The PDK used here is IHP SG13G2 with a modified .lib file: the timing, capacitance and power values were changed, while the .lef, .gds and wire RC files are unchanged. All results below are for the modified .lib, and differ from what the original PDK gives.

**src/rtl/letc_mtimer.sv**
```systemverilog
// letc_mtimer: 64-bit machine timer (mtime/mtimecmp) behind a single-outstanding register bus.
// Optional prescaler is built when LETC_MTIMER_PRESCALER_EN is defined.
module letc_mtimer #(
  parameter bit          RESET_ENABLE = 1'b1,
  parameter int unsigned PRESCALE_W   = 16
) (
  input  logic        i_clk,
  input  logic        i_rst,
  input  logic        i_req_valid,
  output logic        o_req_ready,
  input  logic        i_req_wen,
  input  logic [4:0]  i_req_addr,
  input  logic [31:0] i_req_wdata,
  input  logic [3:0]  i_req_wstrb,
  output logic        o_rsp_valid,
  input  logic        i_rsp_ready,
  output logic [31:0] o_rsp_rdata,
  output logic        o_rsp_err,
  output logic        o_timer_irq_pending
);

  typedef enum logic [0:0] {
    ST_IDLE = 1'b0,
    ST_RESP = 1'b1
  } state_e;

  localparam logic [4:0] ADDR_MTIMEL    = 5'h00;
  localparam logic [4:0] ADDR_MTIMEH    = 5'h04;
  localparam logic [4:0] ADDR_MTIMECMPL = 5'h08;
  localparam logic [4:0] ADDR_MTIMECMPH = 5'h0C;
  localparam logic [4:0] ADDR_CTRL      = 5'h10;
  localparam logic [4:0] ADDR_SHADOWH   = 5'h14;
`ifdef LETC_MTIMER_PRESCALER_EN
  localparam logic [4:0] ADDR_PRESCALE  = 5'h18;
`endif

  if (PRESCALE_W < 1 || PRESCALE_W > 32) begin : g_prescale_w_check
    $error("letc_mtimer: PRESCALE_W must be in 1..32");
  end

  function automatic logic [31:0] merge_bytes(
    input logic [31:0] old_v,
    input logic [31:0] new_v,
    input logic [3:0]  strb
  );
    logic [31:0] res;
    for (int b = 0; b < 4; b++) begin
      res[8*b +: 8] = strb[b] ? new_v[8*b +: 8] : old_v[8*b +: 8];
    end
    return res;
  endfunction

  state_e      state_q;
  logic        req_ready_q;
  logic        rsp_valid_q;
  logic [31:0] rsp_rdata_q;
  logic        rsp_err_q;
  logic        irq_q;

  logic [63:0] mtime_q, mtime_d;
  logic [63:0] mtimecmp_q, mtimecmp_d;
  logic        en_q, en_d;
  logic [31:0] shadow_q, shadow_d;
  logic [31:0] rdata_d;
  logic        err_d;
  logic        accept_s;
  logic        tick_s;

`ifdef LETC_MTIMER_PRESCALER_EN
  logic [PRESCALE_W-1:0] prescale_q, prescale_d;
  logic [PRESCALE_W-1:0] pcnt_q, pcnt_d;
  assign tick_s = (pcnt_q == prescale_q);
`else
  assign tick_s = 1'b1;
`endif

  assign accept_s = i_req_valid & req_ready_q & (state_q == ST_IDLE);

  // Next-state of the timer registers and the response for an accepted access.
  always_comb begin
    mtimecmp_d = mtimecmp_q;
    en_d       = en_q;
    shadow_d   = shadow_q;
    rdata_d    = 32'd0;
    err_d      = 1'b0;
    if (en_q && tick_s) begin
      mtime_d = mtime_q + 64'd1;
    end else begin
      mtime_d = mtime_q;
    end
`ifdef LETC_MTIMER_PRESCALER_EN
    prescale_d = prescale_q;
    if (en_q) begin
      pcnt_d = tick_s ? '0 : pcnt_q + PRESCALE_W'(1);
    end else begin
      pcnt_d = pcnt_q;
    end
`endif
    if (!accept_s) begin
      rdata_d = 32'd0;
    end else if (i_req_addr[1:0] != 2'b00) begin
      err_d = 1'b1;
    end else begin
      // Software writes to mtime override the increment; the other half holds.
      case (i_req_addr)
        ADDR_MTIMEL: begin
          if (i_req_wen) begin
            mtime_d = {mtime_q[63:32], merge_bytes(mtime_q[31:0], i_req_wdata, i_req_wstrb)};
          end else begin
            rdata_d  = mtime_q[31:0];
            shadow_d = mtime_q[63:32];
          end
        end
        ADDR_MTIMEH: begin
          if (i_req_wen) begin
            mtime_d = {merge_bytes(mtime_q[63:32], i_req_wdata, i_req_wstrb), mtime_q[31:0]};
          end else begin
            rdata_d = mtime_q[63:32];
          end
        end
        ADDR_MTIMECMPL: begin
          if (i_req_wen) begin
            mtimecmp_d[31:0] = merge_bytes(mtimecmp_q[31:0], i_req_wdata, i_req_wstrb);
          end else begin
            rdata_d = mtimecmp_q[31:0];
          end
        end
        ADDR_MTIMECMPH: begin
          if (i_req_wen) begin
            mtimecmp_d[63:32] = merge_bytes(mtimecmp_q[63:32], i_req_wdata, i_req_wstrb);
          end else begin
            rdata_d = mtimecmp_q[63:32];
          end
        end
        ADDR_CTRL: begin
          if (i_req_wen) begin
            en_d = i_req_wstrb[0] ? i_req_wdata[0] : en_q;
          end else begin
            rdata_d = {31'd0, en_q};
          end
        end
        ADDR_SHADOWH: begin
          if (i_req_wen) begin
            err_d = 1'b1;
          end else begin
            rdata_d = shadow_q;
          end
        end
`ifdef LETC_MTIMER_PRESCALER_EN
        ADDR_PRESCALE: begin
          if (i_req_wen) begin
            prescale_d = PRESCALE_W'(merge_bytes(32'(prescale_q), i_req_wdata, i_req_wstrb));
            pcnt_d     = '0;
          end else begin
            rdata_d = 32'(prescale_q);
          end
        end
`endif
        default: begin
          err_d = 1'b1;
        end
      endcase
      if (err_d) begin
        rdata_d = 32'd0;
      end else begin
        rdata_d = rdata_d;
      end
    end
  end

  // Timer state registers and the registered compare interrupt.
  always_ff @(posedge i_clk or posedge i_rst) begin
    if (i_rst) begin
      mtime_q    <= 64'd0;
      mtimecmp_q <= 64'hFFFF_FFFF_FFFF_FFFF;
      en_q       <= RESET_ENABLE;
      shadow_q   <= 32'd0;
      irq_q      <= 1'b0;
`ifdef LETC_MTIMER_PRESCALER_EN
      prescale_q <= '0;
      pcnt_q     <= '0;
`endif
    end else begin
      mtime_q    <= mtime_d;
      mtimecmp_q <= mtimecmp_d;
      en_q       <= en_d;
      shadow_q   <= shadow_d;
      irq_q      <= (mtime_q >= mtimecmp_q);
`ifdef LETC_MTIMER_PRESCALER_EN
      prescale_q <= prescale_d;
      pcnt_q     <= pcnt_d;
`endif
    end
  end

  // Bus handshake FSM with registered ready and response fields.
  always_ff @(posedge i_clk or posedge i_rst) begin
    if (i_rst) begin
      state_q     <= ST_IDLE;
      req_ready_q <= 1'b0;
      rsp_valid_q <= 1'b0;
      rsp_rdata_q <= 32'd0;
      rsp_err_q   <= 1'b0;
    end else begin
      case (state_q)
        ST_IDLE: begin
          if (accept_s) begin
            state_q     <= ST_RESP;
            req_ready_q <= 1'b0;
            rsp_valid_q <= 1'b1;
            rsp_rdata_q <= rdata_d;
            rsp_err_q   <= err_d;
          end else begin
            req_ready_q <= 1'b1;
          end
        end
        ST_RESP: begin
          if (i_rsp_ready) begin
            state_q     <= ST_IDLE;
            req_ready_q <= 1'b1;
            rsp_valid_q <= 1'b0;
          end else begin
            req_ready_q <= 1'b0;
          end
        end
        default: begin
          state_q     <= ST_IDLE;
          req_ready_q <= 1'b0;
          rsp_valid_q <= 1'b0;
          rsp_rdata_q <= 32'd0;
          rsp_err_q   <= 1'b0;
        end
      endcase
    end
  end

  assign o_req_ready         = req_ready_q;
  assign o_rsp_valid         = rsp_valid_q;
  assign o_rsp_rdata         = rsp_rdata_q;
  assign o_rsp_err           = rsp_err_q;
  assign o_timer_irq_pending = irq_q;

endmodule

```
**config.mk**
```make
export PLATFORM = ihp-sg13g2
export DESIGN_NAME = letc_mtimer
export DESIGN_NICKNAME = d
export VERILOG_FILES = /design/src/rtl/letc_mtimer.sv
export SDC_FILE = /design/constraint.sdc
export NUM_CORES = 1
export LEC_CHECK = 0
export ABC_AREA = 1
export ABC_CLOCK_PERIOD_IN_PS = 8700
export BUFFER_PORTS_ARGS = -buffer_cell sg13g2_buf_2
export CAP_MARGIN = 0
export CORE_UTILIZATION = 50
export CTS_CLUSTER_DIAMETER = 120
export DETAILED_ROUTE_END_ITERATION = 8
export LIB_FILES = /design/modified/sg13g2_stdcell_typ_1p20V_25C.lib
export PLACE_DENSITY = 0.81
export SYNTH_ARGS = -nofsm -noshare
export SYNTH_HDL_FRONTEND = slang
export SYNTH_SLANG_ARGS = --single-unit
```
**constraint.sdc**
```tcl
create_clock -name i_clk -period 8.7 [get_ports i_clk]
set_input_delay 2.61 -clock i_clk [delete_from_list [all_inputs] [get_ports i_clk]]
set_output_delay 2.61 -clock i_clk [all_outputs]
set_load 0.01 [all_outputs]
```
**ihp-sg13g2_excerpts/config.mk**
```make
# Excerpt of ihp-sg13g2/config.mk
# A value set with ?= is a default, which the design's own settings replace.
export DONT_USE_CELLS += \
sg13g2_lgcp_1 \
sg13g2_sighold \
sg13g2_slgcp_1 \
sg13g2_dfrbp_2
export MIN_ROUTING_LAYER    ?= Metal2
export MAX_ROUTING_LAYER    ?= Metal5
```
**ihp-sg13g2_excerpts/tech.lef**
```lef
# Excerpt of ihp-sg13g2/lef/sg13g2_tech.lef
LAYER Metal1
  TYPE ROUTING ;
  DIRECTION HORIZONTAL ;
  PITCH 0.42 ;
  WIDTH 0.16 ;
END Metal1
LAYER Metal2
  TYPE ROUTING ;
  DIRECTION VERTICAL ;
  PITCH 0.48 ;
  WIDTH 0.20 ;
END Metal2
LAYER Metal3
  TYPE ROUTING ;
  DIRECTION HORIZONTAL ;
  PITCH 0.42 ;
  WIDTH 0.20 ;
END Metal3
LAYER Metal4
  TYPE ROUTING ;
  DIRECTION VERTICAL ;
  PITCH 0.48 ;
  WIDTH 0.20 ;
END Metal4
LAYER Metal5
  TYPE ROUTING ;
  DIRECTION HORIZONTAL ;
  PITCH 0.42 ;
  WIDTH 0.20 ;
END Metal5
# Excerpt of ihp-sg13g2/lef/sg13g2_stdcell.lef
SITE CoreSite
  CLASS CORE ;
  SIZE 0.48 BY 3.78 ;
END CoreSite
```
**ihp-sg13g2_excerpts/setRC.tcl**
```tcl
# Excerpt of ihp-sg13g2/setRC.tcl
# kohm/um and pF/um, for estimates until the routed wires are extracted.
set_layer_rc -layer Metal2 -resistance 2.53519E-03 -capacitance 1.69121E-04
set_layer_rc -layer Metal3 -resistance 1.54329E-03 -capacitance 1.82832E-04
set_layer_rc -layer Metal4 -resistance 6.31424E-04 -capacitance 1.66454E-04
set_layer_rc -layer Metal5 -resistance 6.84051E-04 -capacitance 8.57431E-05
set_wire_rc -signal -resistance 2.07259E-03 -capacitance 1.73072E-04
set_wire_rc -clock -resistance 2.48603E-03 -capacitance 1.44812E-04
```
**ihp-sg13g2_excerpts/modified/cells.lib**
```liberty
/* modified .lib: these are not the original PDK's values */
/* Excerpt of the modified library that the flow read. It holds, for a selection of cell families,
   the type with the most instances after synthesis of the first run. It also covers part of the
   worst setup path after layout of the first run. Some of that path's arcs have their delay table,
   with only the index points near the path's slews and loads. Of an arc's conditions, only those
   that set its delay on the path are kept. Further tables are examples, with their first few index
   points only. Everything else is left out. */
/* /design/modified/sg13g2_stdcell_typ_1p20V_25C.lib (modified) */
library (sg13g2_stdcell_typ_1p20V_25C) {
  delay_model : table_lookup;
  capacitive_load_unit (1,pf);
  leakage_power_unit : "1pW";
  time_unit : "1ns";
  voltage_unit : "1V";
  nom_voltage : 1.2;
  power_lut_template (POWER_7x7ds1) {
    variable_1 : input_transition_time;
    variable_2 : total_output_net_capacitance;
  }
  lu_table_template (TIMING_DELAY_7x7ds1) {
    variable_1 : input_net_transition;
    variable_2 : total_output_net_capacitance;
  }
  power_lut_template (passive_POWER_7x1ds1) {
    variable_1 : input_transition_time;
  }
  cell (sg13g2_a21oi_1) {
    area : 9.072;
    cell_leakage_power : 283.903;
    pin (Y) {
      direction : "output";
      function : "!((A1*A2)+B1)";
      timing () {
        related_pin : "B1";
        timing_sense : negative_unate;
        timing_type : combinational;
        when : "(A1 * !A2)";
        cell_fall (TIMING_DELAY_7x7ds1) {
          index_1 ("0.174, 0.3294");
          index_2 ("0.001, 0.0234");
          values ( \
            "0.0873586, 0.24338", \
            "0.110785, 0.324607" \
          );
        }
      }
      internal_power () {
        related_pin : "B1";
        rise_power (POWER_7x7ds1) {
          index_1 ("0.0186, 0.0966, 0.174");
          index_2 ("0.001, 0.0234");
          values ( \
            "0.00260164, 0.00312072", \
            "0.00253268, 0.00283201", \
            "0.00271133, 0.0027432" \
          );
        }
      }
    }
    pin (A1) {
      direction : "input";
      capacitance : 0.00340573;
      rise_capacitance : 0.00337409;
      fall_capacitance : 0.00343737;
    }
    pin (A2) {
      direction : "input";
      capacitance : 0.00344592;
      rise_capacitance : 0.00349828;
      fall_capacitance : 0.00339357;
    }
    pin (B1) {
      direction : "input";
      capacitance : 0.00325247;
      rise_capacitance : 0.00333214;
      fall_capacitance : 0.0031728;
    }
  }
  cell (sg13g2_a22oi_1) {
    area : 10.8486;
    pin (Y) {
      direction : "output";
      function : "!((A1*A2)+(B1*B2))";
      timing () {
        related_pin : "B1";
        timing_sense : negative_unate;
        timing_type : combinational;
        when : "(A1 * !A2)";
        cell_rise (TIMING_DELAY_7x7ds1) {
          index_1 ("0.0966, 0.174, 0.3294");
          index_2 ("0.001, 0.0234");
          values ( \
            "0.137522, 0.353606", \
            "0.170271, 0.407625", \
            "0.215718, 0.504147" \
          );
        }
      }
    }
    pin (A1) {
      direction : "input";
      capacitance : 0.00350708;
      rise_capacitance : 0.00348104;
      fall_capacitance : 0.00353311;
    }
    pin (A2) {
      direction : "input";
      capacitance : 0.00349813;
      rise_capacitance : 0.00355618;
      fall_capacitance : 0.00344009;
    }
    pin (B1) {
      direction : "input";
      capacitance : 0.00343279;
      rise_capacitance : 0.00358781;
      fall_capacitance : 0.00327779;
    }
    pin (B2) {
      direction : "input";
      capacitance : 0.00340739;
      rise_capacitance : 0.00347903;
      fall_capacitance : 0.00333576;
    }
  }
  cell (sg13g2_and2_1) {
    area : 9.072;
    cell_leakage_power : 199.535;
    pin (X) {
      direction : "output";
      function : "(A*B)";
      timing () {
        related_pin : "A";
        timing_sense : positive_unate;
        timing_type : combinational;
        cell_rise (TIMING_DELAY_7x7ds1) {
          index_1 ("0.0186, 0.0966");
          index_2 ("0.001, 0.0234");
          values ( \
            "0.0629826, 0.128328", \
            "0.0935628, 0.159833" \
          );
        }
      }
    }
    pin (A) {
      direction : "input";
      capacitance : 0.00251713;
      rise_capacitance : 0.00251893;
      fall_capacitance : 0.00251533;
    }
    pin (B) {
      direction : "input";
      capacitance : 0.00251076;
      rise_capacitance : 0.0025636;
      fall_capacitance : 0.00245791;
    }
  }
  cell (sg13g2_buf_1) {
    area : 7.2576;
    cell_leakage_power : 271.38;
    pin (X) {
      direction : "output";
      function : "A";
      timing () {
        related_pin : "A";
        timing_sense : positive_unate;
        timing_type : combinational;
        cell_rise (TIMING_DELAY_7x7ds1) {
          index_1 ("0.0186, 0.0966, 0.174, 0.3294");
          index_2 ("0.0234, 0.039, 0.0648");
          values ( \
            "0.183351, 0.252637, 0.367002", \
            "0.237273, 0.306671, 0.420857", \
            "0.271539, 0.340805, 0.455184", \
            "0.322299, 0.391436, 0.505297" \
          );
        }
      }
    }
    pin (A) {
      direction : "input";
      capacitance : 0.00203705;
      rise_capacitance : 0.00206346;
      fall_capacitance : 0.00201065;
    }
  }
  cell (sg13g2_buf_2) {
    area : 9.072;
    pin (X) {
      direction : "output";
      function : "A";
      timing () {
        related_pin : "A";
        timing_sense : positive_unate;
        timing_type : combinational;
        cell_fall (TIMING_DELAY_7x7ds1) {
          index_1 ("0.0186, 0.0966");
          index_2 ("0.001, 0.0468");
          values ( \
            "0.0970658, 0.194883", \
            "0.154753, 0.254637" \
          );
        }
      }
    }
    pin (A) {
      direction : "input";
      capacitance : 0.00235733;
      rise_capacitance : 0.0023967;
      fall_capacitance : 0.00231797;
    }
  }
  cell (sg13g2_dfrbpq_1) {
    area : 48.9888;
    cell_leakage_power : 668.776;
    pin (Q) {
      direction : "output";
      function : "IQ";
      timing () {
        related_pin : "CLK";
        timing_sense : non_unate;
        timing_type : rising_edge;
        cell_rise (TIMING_DELAY_7x7ds1) {
          index_1 ("0.0186, 0.0966");
          index_2 ("0.001, 0.0234");
          values ( \
            "0.154749, 0.21934", \
            "0.191944, 0.257105" \
          );
        }
      }
    }
    pin (CLK) {
      direction : "input";
      capacitance : 0.00282507;
      rise_capacitance : 0.00302874;
      fall_capacitance : 0.00258746;
      internal_power () {
        rise_power (passive_POWER_7x1ds1) {
          index_1 ("0.0186, 0.0966");
          values ( \
            "0.0124829, 0.0120464" \
          );
        }
      }
    }
    pin (D) {
      direction : "input";
      capacitance : 0.00144801;
      rise_capacitance : 0.00143772;
      fall_capacitance : 0.00145831;
    }
    pin (RESET_B) {
      direction : "input";
      capacitance : 0.00518839;
      rise_capacitance : 0.00519852;
      fall_capacitance : 0.00517995;
    }
    ff (IQ,IQN) {
      clear : "RESET_B'";
      clocked_on : "CLK";
      next_state : "D";
    }
  }
  cell (sg13g2_inv_1) {
    area : 5.4432;
    cell_leakage_power : 85.0543;
    pin (Y) {
      direction : "output";
      function : "!(A)";
      timing () {
        related_pin : "A";
        timing_sense : negative_unate;
        timing_type : combinational;
        cell_rise (TIMING_DELAY_7x7ds1) {
          index_1 ("0.0966, 0.174");
          index_2 ("0.0234, 0.039");
          values ( \
            "0.156676, 0.211981", \
            "0.198067, 0.259822" \
          );
        }
      }
    }
    pin (A) {
      direction : "input";
      capacitance : 0.00321154;
      rise_capacitance : 0.0032695;
      fall_capacitance : 0.0031536;
    }
  }
  cell (sg13g2_nand2_1) {
    area : 7.2576;
    cell_leakage_power : 210.426;
    pin (Y) {
      direction : "output";
      function : "!(A*B)";
      timing () {
        related_pin : "A";
        timing_sense : negative_unate;
        timing_type : combinational;
        cell_fall (TIMING_DELAY_7x7ds1) {
          index_1 ("0.0966, 0.174");
          index_2 ("0.001, 0.0234");
          values ( \
            "0.0889244, 0.278206", \
            "0.110498, 0.338013" \
          );
        }
      }
    }
    pin (A) {
      direction : "input";
      capacitance : 0.00253962;
      rise_capacitance : 0.00257632;
      fall_capacitance : 0.00250291;
    }
    pin (B) {
      direction : "input";
      capacitance : 0.00262075;
      rise_capacitance : 0.00272451;
      fall_capacitance : 0.00251698;
    }
  }
  cell (sg13g2_nor2_1) {
    area : 7.2576;
    cell_leakage_power : 130.19;
    pin (Y) {
      direction : "output";
      function : "!(A+B)";
      timing () {
        related_pin : "B";
        timing_sense : negative_unate;
        timing_type : combinational;
        cell_rise (TIMING_DELAY_7x7ds1) {
          index_1 ("0.0186, 0.0966, 0.174, 0.3294");
          index_2 ("0.001, 0.0234, 0.039, 0.0648");
          values ( \
            "0.0350893, 0.166205, 0.255397, 0.402121", \
            "0.0577351, 0.201156, 0.290447, 0.437736", \
            "0.0699675, 0.234085, 0.32465, 0.471869", \
            "0.0866612, 0.291917, 0.391846, 0.543748" \
          );
        }
      }
      internal_power () {
        related_pin : "B";
        rise_power (POWER_7x7ds1) {
          index_1 ("0.0186, 0.0966");
          index_2 ("0.001, 0.0234");
          values ( \
            "0.00242614, 0.00287993", \
            "0.00233554, 0.00260482" \
          );
        }
      }
    }
    pin (A) {
      direction : "input";
      capacitance : 0.00234132;
      rise_capacitance : 0.00231938;
      fall_capacitance : 0.00236327;
    }
    pin (B) {
      direction : "input";
      capacitance : 0.00224768;
      rise_capacitance : 0.00230443;
      fall_capacitance : 0.00219091;
    }
  }
  cell (sg13g2_o21ai_1) {
    area : 9.072;
    cell_leakage_power : 329.264;
    pin (Y) {
      direction : "output";
      function : "!((A1+A2)*B1)";
      timing () {
        related_pin : "A1";
        timing_sense : negative_unate;
        timing_type : combinational;
        cell_rise (TIMING_DELAY_7x7ds1) {
          index_1 ("0.0186, 0.0966, 0.174");
          index_2 ("0.001, 0.0234");
          values ( \
            "0.0641678, 0.214682", \
            "0.0915344, 0.245791", \
            "0.109329, 0.272414" \
          );
        }
      }
    }
    pin (A1) {
      direction : "input";
      capacitance : 0.00354013;
      rise_capacitance : 0.00363739;
      fall_capacitance : 0.00344287;
    }
    pin (A2) {
      direction : "input";
      capacitance : 0.00350763;
      rise_capacitance : 0.00370392;
      fall_capacitance : 0.00331134;
    }
    pin (B1) {
      direction : "input";
      capacitance : 0.00337011;
      rise_capacitance : 0.0034646;
      fall_capacitance : 0.00327562;
    }
  }
  cell (sg13g2_or3_1) {
    area : 12.7008;
    cell_leakage_power : 192.638;
    pin (X) {
      direction : "output";
      function : "(A+B+C)";
      timing () {
        related_pin : "A";
        timing_sense : positive_unate;
        timing_type : combinational;
        cell_rise (TIMING_DELAY_7x7ds1) {
          index_1 ("0.0186, 0.0966");
          index_2 ("0.001, 0.0234, 0.039");
          values ( \
            "0.060683, 0.124265, 0.165353", \
            "0.0991155, 0.163068, 0.204118" \
          );
        }
      }
    }
    pin (A) {
      direction : "input";
      capacitance : 0.00199756;
      rise_capacitance : 0.0020057;
      fall_capacitance : 0.00198942;
    }
    pin (B) {
      direction : "input";
      capacitance : 0.00194628;
      rise_capacitance : 0.00197457;
      fall_capacitance : 0.00191798;
    }
    pin (C) {
      direction : "input";
      capacitance : 0.00185037;
      rise_capacitance : 0.00192453;
      fall_capacitance : 0.00177622;
    }
  }
  cell (sg13g2_xnor2_1) {
    area : 14.5152;
    cell_leakage_power : 477.179;
    pin (Y) {
      direction : "output";
      function : "!(A^B)";
      timing () {
        related_pin : "A";
        timing_sense : non_unate;
        timing_type : combinational;
        cell_rise (TIMING_DELAY_7x7ds1) {
          index_1 ("0.0186, 0.0966, 0.174");
          index_2 ("0.001, 0.0234");
          values ( \
            "0.0707149, 0.24234", \
            "0.106519, 0.284158", \
            "0.128761, 0.320277" \
          );
        }
      }
    }
    pin (A) {
      direction : "input";
      capacitance : 0.00449743;
      rise_capacitance : 0.00452398;
      fall_capacitance : 0.00447088;
    }
    pin (B) {
      direction : "input";
      capacitance : 0.00407065;
      rise_capacitance : 0.00408769;
      fall_capacitance : 0.00405361;
    }
  }
}
```
# results with the modified .lib
# --- The excerpt's cells in the synthesized netlist of the first run ---
synth_cells_by_type:
  columns: ["lib_cell", "count", "total_area_um2"]
  rows:
  - ["nor2_1", 332, 2409.5]
  - ["inv_1", 247, 1344.5]
  - ["dfrbpq_1", 198, 9699.8]
  - ["a21oi_1", 192, 1741.8]
  - ["buf_1", 103, 747.5]
  - ["a22oi_1", 91, 987.2]
  - ["o21ai_1", 60, 544.3]
  - ["nand2_1", 54, 391.9]
  - ["and2_1", 19, 172.4]
  - ["buf_2", 18, 163.3]
  - ["xnor2_1", 10, 145.2]
  - ["or3_1", 1, 12.7]
  - ["other types (18)", 292, 3249.6]
  - ["total", 1617, 21609.7]

# --- Slew, load and delay along the final worst setup path of the first run ---
# Extracted parasitics: loads include the wires, and delays are computed at the effective capacitance, not at the whole load.
layout_path_start:
  kind: "input to register"
  input_arrival_ns: 2.6100
layout_arcs:
  columns: ["lib_cell", "pins", "edges", "input_wire_delay_ns", "in_slew_ns", "load_pF", "arc_delay_ns"]
  rows:
  - ["buf_2", "A to X", "fall to fall", 0.0000, 0.0001, 0.0029, 0.0874]
  - ["nor2_1", "A to Y", "fall to rise", 0.0000, 0.0282, 0.0257, 0.1877]
  - ["inv_1", "A to Y", "rise to fall", 0.0009, 0.2204, 0.0100, 0.1224]
  - ["nor2_1", "B to Y", "fall to rise", 0.0001, 0.0886, 0.0144, 0.1407]
  - ["nand2_1", "A to Y", "rise to fall", 0.0001, 0.1387, 0.0095, 0.1800]
  - ["nor2_1", "B to Y", "fall to rise", 0.0000, 0.1416, 0.0466, 0.3530]
  - ["inv_1", "A to Y", "rise to fall", 0.0004, 0.3890, 0.0320, 0.3079]
  - ["nor2_1", "B to Y", "fall to rise", 0.0006, 0.2226, 0.0220, 0.2408]
  - ["buf_1", "A to X", "rise to rise", 0.0002, 0.2257, 0.0495, 0.4033]
  - ["nor2_1", "A to Y", "rise to fall", 0.0007, 0.3290, 0.0150, 0.1629]
  - ["inv_1", "A to Y", "fall to rise", 0.0001, 0.1156, 0.0262, 0.1770]
  - ["buf_1", "A to X", "rise to rise", 0.0004, 0.1504, 0.0374, 0.3230]
  - ["a21oi_1", "B1 to Y", "rise to fall", 0.0004, 0.2513, 0.0055, 0.1360]
  - ["a22oi_1", "B1 to Y", "fall to rise", 0.0001, 0.1302, 0.0044, 0.1859]
layout_path_end:
  arrival_time_ns: 5.6219
  t_required_ns: 9.1844
  slack_ns: 3.5625

# results with the modified .lib
==> metrics, run 1 <==
final antenna diode count 0; wire length on Metal3 22.24 mm; CTS H-tree lvls 5; number of tapcells 0; final routed wire length divided by cell count 29.16 um; post-synthesis cell type count 30; uppermost routed layer Metal5; Die W 242.9 um; initial drt markers 910; worst hold-check path type flip-flop to flip-flop; Switching Share 22.37%; DR vias 11,820; TritonCTS Buffers 49; routability congestion estimate 0.4992; yosys synthesis warning count 1; Critical Path Source Type input pin; full die area 59,010 um2; Internal 2502 uW; post-route antenna net violation count 0; cts hold-fix bufs 0; wire length on Metal2 24.31 mm; WP data required 9180 ps; clock network power share 27.1%; actual transition at the worst max-transition pin 570.9 ps; violations in the final reports max-fanout violations; overflow left after global routing 0; total core area 42,330 um2; via count of the first global-routing pass 11,350; Die Height 242.9 um; post-CTS setup buffer count 0; master cell of the clock root buffer buf_8; clock tree from TritonCTS done; power density cells 135.9 nW/um2; Arrival @ worst endpoint 5620 ps; num rows 54; sequential cell fraction of total power 56.1%; starting utilization of the core area 51.06%; number of antenna violations at the first check in global routing 0; number of hold-slack violations in the final timing report 0; drt first pass iters 4; Final Slew Violations 0; fraction of layout cells with a size suffix above 1 9.461%; routed vias/inst 6.779; Ports 82; maximum number of pins on one net before global-route repair 17; critical path capture point type flip-flop; minimum setup slack after placement 3059 ps; number of storage elements in the synthesis netlist 198; Port-buffer cells 81; unrepaired setup endpoints after global routing no; area taken by flip-flops and latches 9700 um2; critical path fanouts, max 8; worst clock skew 18.75 ps; critical setup path kind input pin to flip-flop; gr usage total 11.39%; IR drop worst, VDD 2.075 mV; max-cap violation count 0; Max Clock Freq 0.1946 GHz; total net switching power 721.6 uW; final routed DRC violation total 0; setup violators final 0; total clock sinks 198; Fill cells 2,325; latest clock arrival within the worst-skew pair 640 ps; cells resized by post-CTS repair 0; cell area after synthesis 21,610 um2; combinational fraction of design power 16.8%; layout-stage area growth over the synthesis result 9.830%; final worst path period share 59.05%; run status finished, violations left; number of max-fanout violations in the final report 1; gate count of the mapped netlist 1,617; net count reported at finish 1,786; multi-input gate area in the final layout 9540 um2; post-detailed-placement half-perimeter wirelength 39.22 mm; post-synthesis area per instance 13.37 um2; Static Leak 2.061 uW; sequential share of the synthesized area 44.89%; final critical delay including setup and external delays 5137 ps; wire length of the first global-routing pass 78.36 mm; Max-Slew Margin vs Limit 77.23%; Metal4 routed wirelength 4.212 mm; Total Routed Length 50.86 mm; Net Count, Synth 1,663; minimum setup slack in the final design 3563 ps; Bufs on Longest Clock Path 3; Post-Route Setup TNS 0 ps; clock transition at the registers of the reported paths 50 ps
[power groups by stage]
stage / clock (uW) / sequential, uW / combinational (uW)
floorplan: 0 / 1740 / 484
global placement: 0 / 1820 / 510
detailed placement: 0 / 1830 / 529
CTS: 872 / 1810 / 534
global route: 912 / 1830 / 599
finish: 873 / 1810 / 543
[synth_stat cells]
cell type / instances / area, um2
nor2_1: 332 / 2410
inv_1: 247 / 1344
dfrbpq_1: 198 / 9700
a21oi_1: 192 / 1742
buf_1: 103 / 747.5
a22oi_1: 91 / 987.2
nor3_1: 86 / 780.2
nor2b_1: 61 / 553.4
o21ai_1: 60 / 544.3
nand2_1: 54 / 391.9
a221oi_1: 38 / 551.6
a21o_1: 29 / 368.3
and2_1: 19 / 172.4
buf_2: 18 / 163.3
nor4_1: 14 / 152.4
xnor2_1: 10 / 145.2
nand3_1: 9 / 81.65
nand3b_1: 8 / 101.6
nor4_2: 8 / 174.2
nand2_2: 6 / 65.32
nor2_2: 6 / 65.32
inv_2: 5 / 36.29
nor2b_2: 5 / 63.50
and3_1: 4 / 50.80
nand4_1: 4 / 43.55
nor3_2: 4 / 65.32
buf_8: 3 / 70.76
inv_4: 1 / 10.89
or3_1: 1 / 12.70
xor2_1: 1 / 14.52
[through the flow]
step	instance area, um2	utilization [%]	instances	total power [uW]	hold slack (ps)
after floorplan	21610	-	1617	2229	301.4
after global placement	22200	52.45	1689	2331	298.3
after detailed placement	22200	52.45	1689	2355	303.3
after CTS	23740	56.08	1744	3214	318.5
after global routing	23740	56.08	1744	3337	339.4
final	23740	56.08	1744	3225	317.6
[sequential cells by signal, summed over array words and instances (netlist names)]
name	flops
en_q	1
mtime_q	64
mtimecmp_q	64
o_req_ready	1
o_rsp_err	1
o_rsp_rdata	32
o_rsp_valid	1
o_timer_irq_pending	1
shadow_q	32
state_q	1
[cell type report]
type / count / area share, %
Inverter: 253 / 5.863
Timing Repair Buffer: 196 / 6.612
Multi-Input combinational cell: 1042 / 40.19
Sequential cell: 198 / 40.86
Clock buffer: 49 / 6.336
Clock inverter: 6 / 0.1376
[critical path: stages]
cell and delay (ps):
buf_2 90, nor2_1 190, inv_1 120, nor2_1 140, nand2_1 180, nor2_1 350, inv_1 310, nor2_1 240
buf_1 400, nor2_1 160, inv_1 180, buf_1 320, a21oi_1 140, a22oi_1 190
[per-layer routing]
layer	vias up	GRT usage [%]
Metal5	-	0
Metal4	14	0.9333
Metal3	590	17.84
Metal2	5504	27.86
Metal1	5715	-
[cell families after synthesis]
kind of cell | synth area share, %
AND/OR/NAND/NOR | 23.99
XOR/XNOR | 0.7389
buffers and inverters | 10.98
flip-flops | 44.89
AO/OA/AOI/OAI | 19.40
[path summary, 6_finish.rpt]
| kind | startpoint | end | slack [ps] | cells past startpoint |
|---|---|---|---|---|
| setup / recovery | i_req_addr[0] | mtime_q[41] | 3560 | 14 |
| max in group asynchronous | i_rst | mtimecmp_q[61] | 4470 | 6 |
| setup reg to reg | mtime_q[0] | mtime_q[62] | 5420 | 18 |
| hold reg to reg | o_rsp_rdata[31] | o_rsp_rdata[31] | 320 | 2 |
| min in group asynchronous | i_rst | mtimecmp_q[43] | 2520 | 2 |
| hold / removal | o_rsp_rdata[31] | o_rsp_rdata[31] | 320 | 2 |
[placed cells by master, fill, tap and decap left out, types with 8 or more instances in the layout]
cell type,n
nor2_1,332
inv_1,253
dfrbpq_1,198
a21oi_1,192
buf_1,115
a22oi_1,91
nor3_1,86
buf_2,81
nor2b_1,61
o21ai_1,60
nand2_1,54
a221oi_1,38
buf_8,33
a21o_1,29
and2_1,19
buf_16,16
nor4_1,14
xnor2_1,10
nand3_1,9
nor4_2,8
nand3b_1,8
Power figures use the tool's default switching activity.
==> inputs of run 2 (changes only) <==
--- a/config.mk
+++ b/config.mk
@@ -6,7 +6,7 @@
 export NUM_CORES = 1
 export LEC_CHECK = 0
 export ABC_AREA = 1
-export ABC_CLOCK_PERIOD_IN_PS = 8700
+export ABC_CLOCK_PERIOD_IN_PS = 5200
 export BUFFER_PORTS_ARGS = -buffer_cell sg13g2_buf_2
 export CAP_MARGIN = 0
 export CORE_UTILIZATION = 50
==> constraint.sdc (replaced) <==
create_clock -name i_clk -period 5.2 [get_ports i_clk]
set_input_delay 1.56 -clock i_clk [delete_from_list [all_inputs] [get_ports i_clk]]
set_output_delay 1.56 -clock i_clk [all_outputs]
set_load 0.01 [all_outputs]
# results with the modified .lib
==> metrics, run 2 (synthesis results as in run 1) <==
critical path fanouts, max 8; critical setup path kind input pin to flip-flop; Switching Share 22.53%; Final Slew Violations 0; final critical delay including setup and external delays 3820 ps; final worst path period share 73.46%; Fill cells 2,349; wire length of the first global-routing pass 78.13 mm; most common library cell in the layout ignoring fill and taps nor2_1; post-detailed-placement half-perimeter wirelength 39.66 mm; Total Routed Length 51.06 mm; WP data required 5690 ps; power density cells 227.2 nW/um2; gr usage total 11.42%; Max Clock Freq 0.2618 GHz; drt first pass iters 5; actual transition at the worst max-transition pin 655.2 ps; starting utilization of the core area 51.06%; critical path capture point type flip-flop; Bufs on Longest Clock Path 3; total clock sinks 198; largest registers in the final layout mtime_q (64), mtimecmp_q (64); number of hold-slack violations in the final timing report 0; minimum setup slack after placement 936.6 ps; Die W 242.9 um; number of max-fanout violations in the final report 1; Max-Slew Margin vs Limit 73.87%; Ports 82; combinational fraction of design power 16.9%; DR vias 11,730; post-CTS setup buffer count 0; CTS H-tree lvls 5; via count of the first global-routing pass 11,310; TritonCTS Buffers 49; cells resized by post-CTS repair 0; routability congestion estimate 0.5187; clock tree from TritonCTS done; worst hold-check path type flip-flop to flip-flop; minimum setup slack in the final design 1380 ps; final routed DRC violation total 0; IR drop worst, VDD 4.387 mV; initial drt markers 883; full die area 59,010 um2; Post-Route Setup TNS 0 ps; final antenna diode count 0; sequential cell fraction of total power 56.0%; commonest non-fill, non-tap cells in the layout nor2_1 (332), inv_1 (252), dfrbpq_1 (198); max-cap violation count 0; cts hold-fix bufs 0; violations in the final reports max-fanout violations; setup violators final 0; worst clock skew 13.91 ps; number of tapcells 0; layout-stage area growth over the synthesis result 10.13%; overflow left after global routing 0; final routed wire length divided by cell count 29.18 um; Arrival @ worst endpoint 4310 ps; clock network power share 27.1%; latest clock arrival within the worst-skew pair 630 ps; unrepaired setup endpoints after global routing no; routed vias/inst 6.703; Internal 4186 uW; Die Height 242.9 um; num rows 54; fraction of layout cells with a size suffix above 1 9.657%; Port-buffer cells 81; total net switching power 1218 uW; total core area 42,330 um2; Static Leak 2.047 uW; run status finished, violations left; clock transition at the registers of the reported paths 50 ps; Critical Path Source Type input pin; number of antenna violations at the first check in global routing 0; master cell of the clock root buffer buf_8; maximum number of pins on one net before global-route repair 17; net count reported at finish 1,792; post-route antenna net violation count 0
-- run 2: changes by cell type in the layout (fill, tap and decap cells not counted) --
cell	delta
buf_1	+3
inv_2	+1
buf_2	+2
inv_1	-1
buf_8	+1
-- run 2: worst paths after layout --
kind | endpoint | start | slack, ps | cells after the start
worst max register to register | mtime_q[63] | mtime_q[0] | 1920 | 20
worst min register to register | o_rsp_rdata[30] | o_rsp_rdata[30] | 310 | 2
max in group asynchronous | mtimecmp_q[4] | i_rst | 2460 | 6
worst max-delay path | mtime_q[7] | i_req_addr[0] | 1380 | 12
worst min-delay path | o_rsp_rdata[30] | o_rsp_rdata[30] | 310 | 2
min in group asynchronous | mtimecmp_q[20] | i_rst | 1340 | 2
-- run 2: area by class of cell --
type                            instances  area [um2]  share of cell area, %
Sequential cell                       198        9700                  40.75
Multi-Input combinational cell       1042        9540                  40.08
Timing Repair Buffer                  202        1633                  6.860
Clock buffer                           49        1504                  6.319
Inverter                              253        1393                  5.854
Clock inverter                          6       32.66                 0.1372
-- run 2: worst max-delay path, stage by stage --
cell and delay (ps):
buf_2 90, nor2_1 150, inv_1 110, nor2_1 120, nand2_1 170, nor2_1 290
inv_1 270, nor2_1 340, buf_1 400, buf_1 380, a22oi_1 270, a21oi_1 170
-- run 2: per-stage QoR --
stage | power (uW) | utilization, % | hold slack, ps | instance area, um2 | std cells
6_report | 5407 | 56.24 | 314.5 | 23800 | 1750
5_1_grt | 5594 | 56.24 | 337.7 | 23800 | 1750
4_1_cts | 5386 | 56.24 | 317.8 | 23800 | 1750
3_5_place_dp | 3946 | 52.61 | 303.3 | 22270 | 1695
3_3_place_gp | 3905 | 52.61 | 297.3 | 22270 | 1695
2_1_floorplan | 3710 | - | 301.4 | 21610 | 1617
-- run 2: power by group through the flow --
| stage | Sequential, uW | Combinational [uW] | Clock [uW] |
|---|---|---|---|
| finish | 3030 | 915 | 1470 |
| global route | 3060 | 1010 | 1530 |
| CTS | 3020 | 901 | 1470 |
| detailed placement | 3050 | 893 | 0 |
| global placement | 3040 | 861 | 0 |
| floorplan | 2900 | 810 | 0 |
-- run 2: per-layer routing --
layer   track usage, %  vias up  routed length [um]
Metal4          0.5925       21                3641
Metal1               -     5729                   -
Metal5               0        -                 175
Metal2           27.66     5397               24340
Metal3           18.38      583               22910
==> inputs of run 3 (changes only) <==
--- a/config.mk
+++ b/config.mk
@@ -5,8 +5,8 @@
 export SDC_FILE = /design/constraint.sdc
 export NUM_CORES = 1
 export LEC_CHECK = 0
-export ABC_AREA = 1
-export ABC_CLOCK_PERIOD_IN_PS = 5200
+export ABC_AREA = 0
+export ABC_CLOCK_PERIOD_IN_PS = 3800
 export BUFFER_PORTS_ARGS = -buffer_cell sg13g2_buf_2
 export CAP_MARGIN = 0
 export CORE_UTILIZATION = 50
==> constraint.sdc (replaced) <==
create_clock -name i_clk -period 3.8 [get_ports i_clk]
set_input_delay 1.14 -clock i_clk [delete_from_list [all_inputs] [get_ports i_clk]]
set_output_delay 1.14 -clock i_clk [all_outputs]
set_load 0.01 [all_outputs]
# results with the modified .lib
==> metrics, run 3 <==
XOR/XNOR share of the synthesized area 2.100%; total core area 42,130 um2; commonest non-fill, non-tap cells in the layout o21ai_1 (223), dfrbpq_1 (198), buf_1 (149); post-synthesis area per instance 14.63 um2; most common library cell in the layout ignoring fill and taps o21ai_1; clock tree from TritonCTS done; final routed wire length divided by cell count 31.91 um; Bufs on Longest Clock Path 3; number of cells on the critical path 9; flip-flop cell with the highest count after synthesis dfrbpq_1; yosys synthesis warning count 1; standard cell area after detailed placement 21,970 um2; gate count of the mapped netlist 1,465; reg2reg setup slack 960 ps; number of storage elements in the synthesis netlist 198; final design instance area without fill 23,500 um2; clock transition at the registers of the reported paths 50 ps; TritonCTS Buffers 49; post-CTS setup buffer count 0; layout-stage area growth over the synthesis result 9.659%; number of antenna violations at the first check in global routing 0; cell type with the largest total area after synthesis dfrbpq_1; worst-path cell chain and4_1, nand3_1, nor4_2, and2_1, buf_1, nand2b_2, o21ai_1, a21oi_1, a21oi_1; Overall Power 6637 uW; unrepaired setup endpoints after global routing no; Ports 82; number of hold-slack violations in the final timing report 0; worst-case reg-to-reg path depth 9; final routed DRC violation total 0; Max Clock Freq 0.3522 GHz; largest registers in the final layout mtime_q (64), mtimecmp_q (64); setup violators final 0; leading cell types by total area after synthesis dfrbpq_1 (45%), o21ai_1 (9.4%), a21oi_1 (5.1%); Max-Slew Margin vs Limit 75.93%; total clock sinks 198; Die Height 242.0 um; DR vias 11,590; start point of the worst hold path o_rsp_rdata[14]; gr usage total 11.36%; starting utilization of the core area 50.87%; synthesized-area fraction occupied by and/or/nand/nor cells 19.50%; critical path capture point type flip-flop; wire length of the first global-routing pass 77.57 mm; Net Count, Synth 1,511; full die area 58,590 um2; dominant cell by count in the synthesized netlist o21ai_1; initial drt markers 978; Reg-to-Reg End mtime_q[34]; Port-buffer cells 81; Commonest cells post-synth o21ai_1 (223), dfrbpq_1 (198), nor2_1 (146); worst hold-check path type flip-flop to flip-flop; cell class contributing the biggest share of worst-path delay simple AND/OR/NAND/NOR gates; Final Slew Violations 0; violations in the final reports max-fanout violations; final critical delay including setup and external delays 2840 ps; post-synthesis cell type count 31; cells resized by post-CTS repair 0; Total Routed Length 50.65 mm; master cell of the clock root buffer buf_8; cts hold-fix bufs 0; num rows 54; post-detailed-placement half-perimeter wirelength 38.46 mm; Die W 242.0 um; CTS H-tree lvls 5; final worst path period share 74.73%; routability congestion estimate 0.5140; overflow left after global routing 0; fraction of layout cells with a size suffix above 1 9.011%; Arrival @ worst endpoint 3310 ps; number of max-fanout violations in the final report 1; WP data required 4270 ps; critical path fanouts, max 7; run status finished, violations left; post-synthesis compound-gate area fraction 22.10%; actual transition at the worst max-transition pin 603.6 ps; Hold Path End o_rsp_rdata[14]; dominant combinational cell family by area after synthesis compound AO/OA/AOI/OAI gates; worst clock skew 13.31 ps; proportion of netlist area held by the largest area contributor 45.26%; IR drop worst, VDD 4.409 mV; standard cell with the maximum stage delay on the critical path nand3_1; mux share of post-synthesis cell area 2.879%; peak per-stage delay on the critical path 510 ps; power density cells 282.4 nW/um2; max-cap violation count 0; sequential share of the synthesized area 45.26%; number of tapcells 0; number of buffers and inverters on the critical path 1; post-route antenna net violation count 0; maximum number of pins on one net before global-route repair 17; net count reported at finish 1,629; Fill cells 2,314; Reg-to-Reg Start mtime_q[7]; Top cell by count, worst path a21oi_1; post-layout instance count excluding filler cells 1,587; Critical Path Source Type flip-flop; Post-Place Cells 1,532; final antenna diode count 0; latest clock arrival within the worst-skew pair 630 ps; worst hold stages 2; cell area after synthesis 21,430 um2; Static Leak 2.095 uW; critical setup path kind flip-flop to flip-flop; Worst Hold Slack 311.4 ps; routed vias/inst 7.305; drt first pass iters 5; Post-Route Setup TNS 0 ps; launching instance or port of the critical path mtime_q[7]; via count of the first global-routing pass 10,980
run 3: changes by cell type after synthesis, moves of 55 or more:
cell	delta
nor2_1	-186
nor3_1	-55
inv_1	-183
a21oi_1	-71
nand2_1	+81
o21ai_1	+163
run 3: power by group:
part / internal [uW] / switching (uW)
logic: 352 / 415
clock network: 1360 / 628
registers: 3640 / 248
total: 5340 / 1290
run 3: how the worst max path moves through the flow:
stage	to	slack, ps
final	mtime_q[34]	960
after global routing	mtime_q[57]	670
after CTS	mtime_q[57]	1020
after detailed placement	o_rsp_rdata[18]	440
after global placement	mtime_q[18]	470
after floorplan	en_q	330
run 3: through the flow:
stage / utilization (%) / worst slack, ps
finish: 55.79 / 960.4
global route: 55.79 / 671.0
CTS: 55.79 / 1025
detailed placement: 52.14 / 435.2
global placement: 52.14 / 467.6
floorplan: - / 330.0
run 3: logic make-up (layout without fill, tap and decap cells):
kind of cell	Yosys count	after routing
buffers and inverters	235	357
AO/OA/AOI/OAI	478	478
XOR/XNOR	31	31
flip-flops	198	198
AND/OR/NAND/NOR	489	489
multiplexers	34	34
run 3: routing by layer:
layer | global-route usage, % | wire length (um) | vias to the layer above
Metal1 | - | - | 5490
Metal2 | 28.37 | 24120 | 5346
Metal3 | 17.21 | 21440 | 747
Metal4 | 1.126 | 4982 | 10
Metal5 | 0 | 98 | -
run 3: area by class of cell:
class,count,area (um2),area share [%]
clock inverters,6,32.66,0.1390
clock buffers,49,1504,6.400
repair buffers,238,1932,8.221
multi-input cells,1032,9985,42.48
inverters,64,350.2,1.490
flip-flops and latches,198,9700,41.27
run 3: worst reg2reg max path: cells and delay by family (launching register included):
family,cells,stage delay [ps]
and+or+nand+nor,5,1640
DFF,1,260
buffers and inverters,1,300
AOI/OAI and AO/OA,3,500
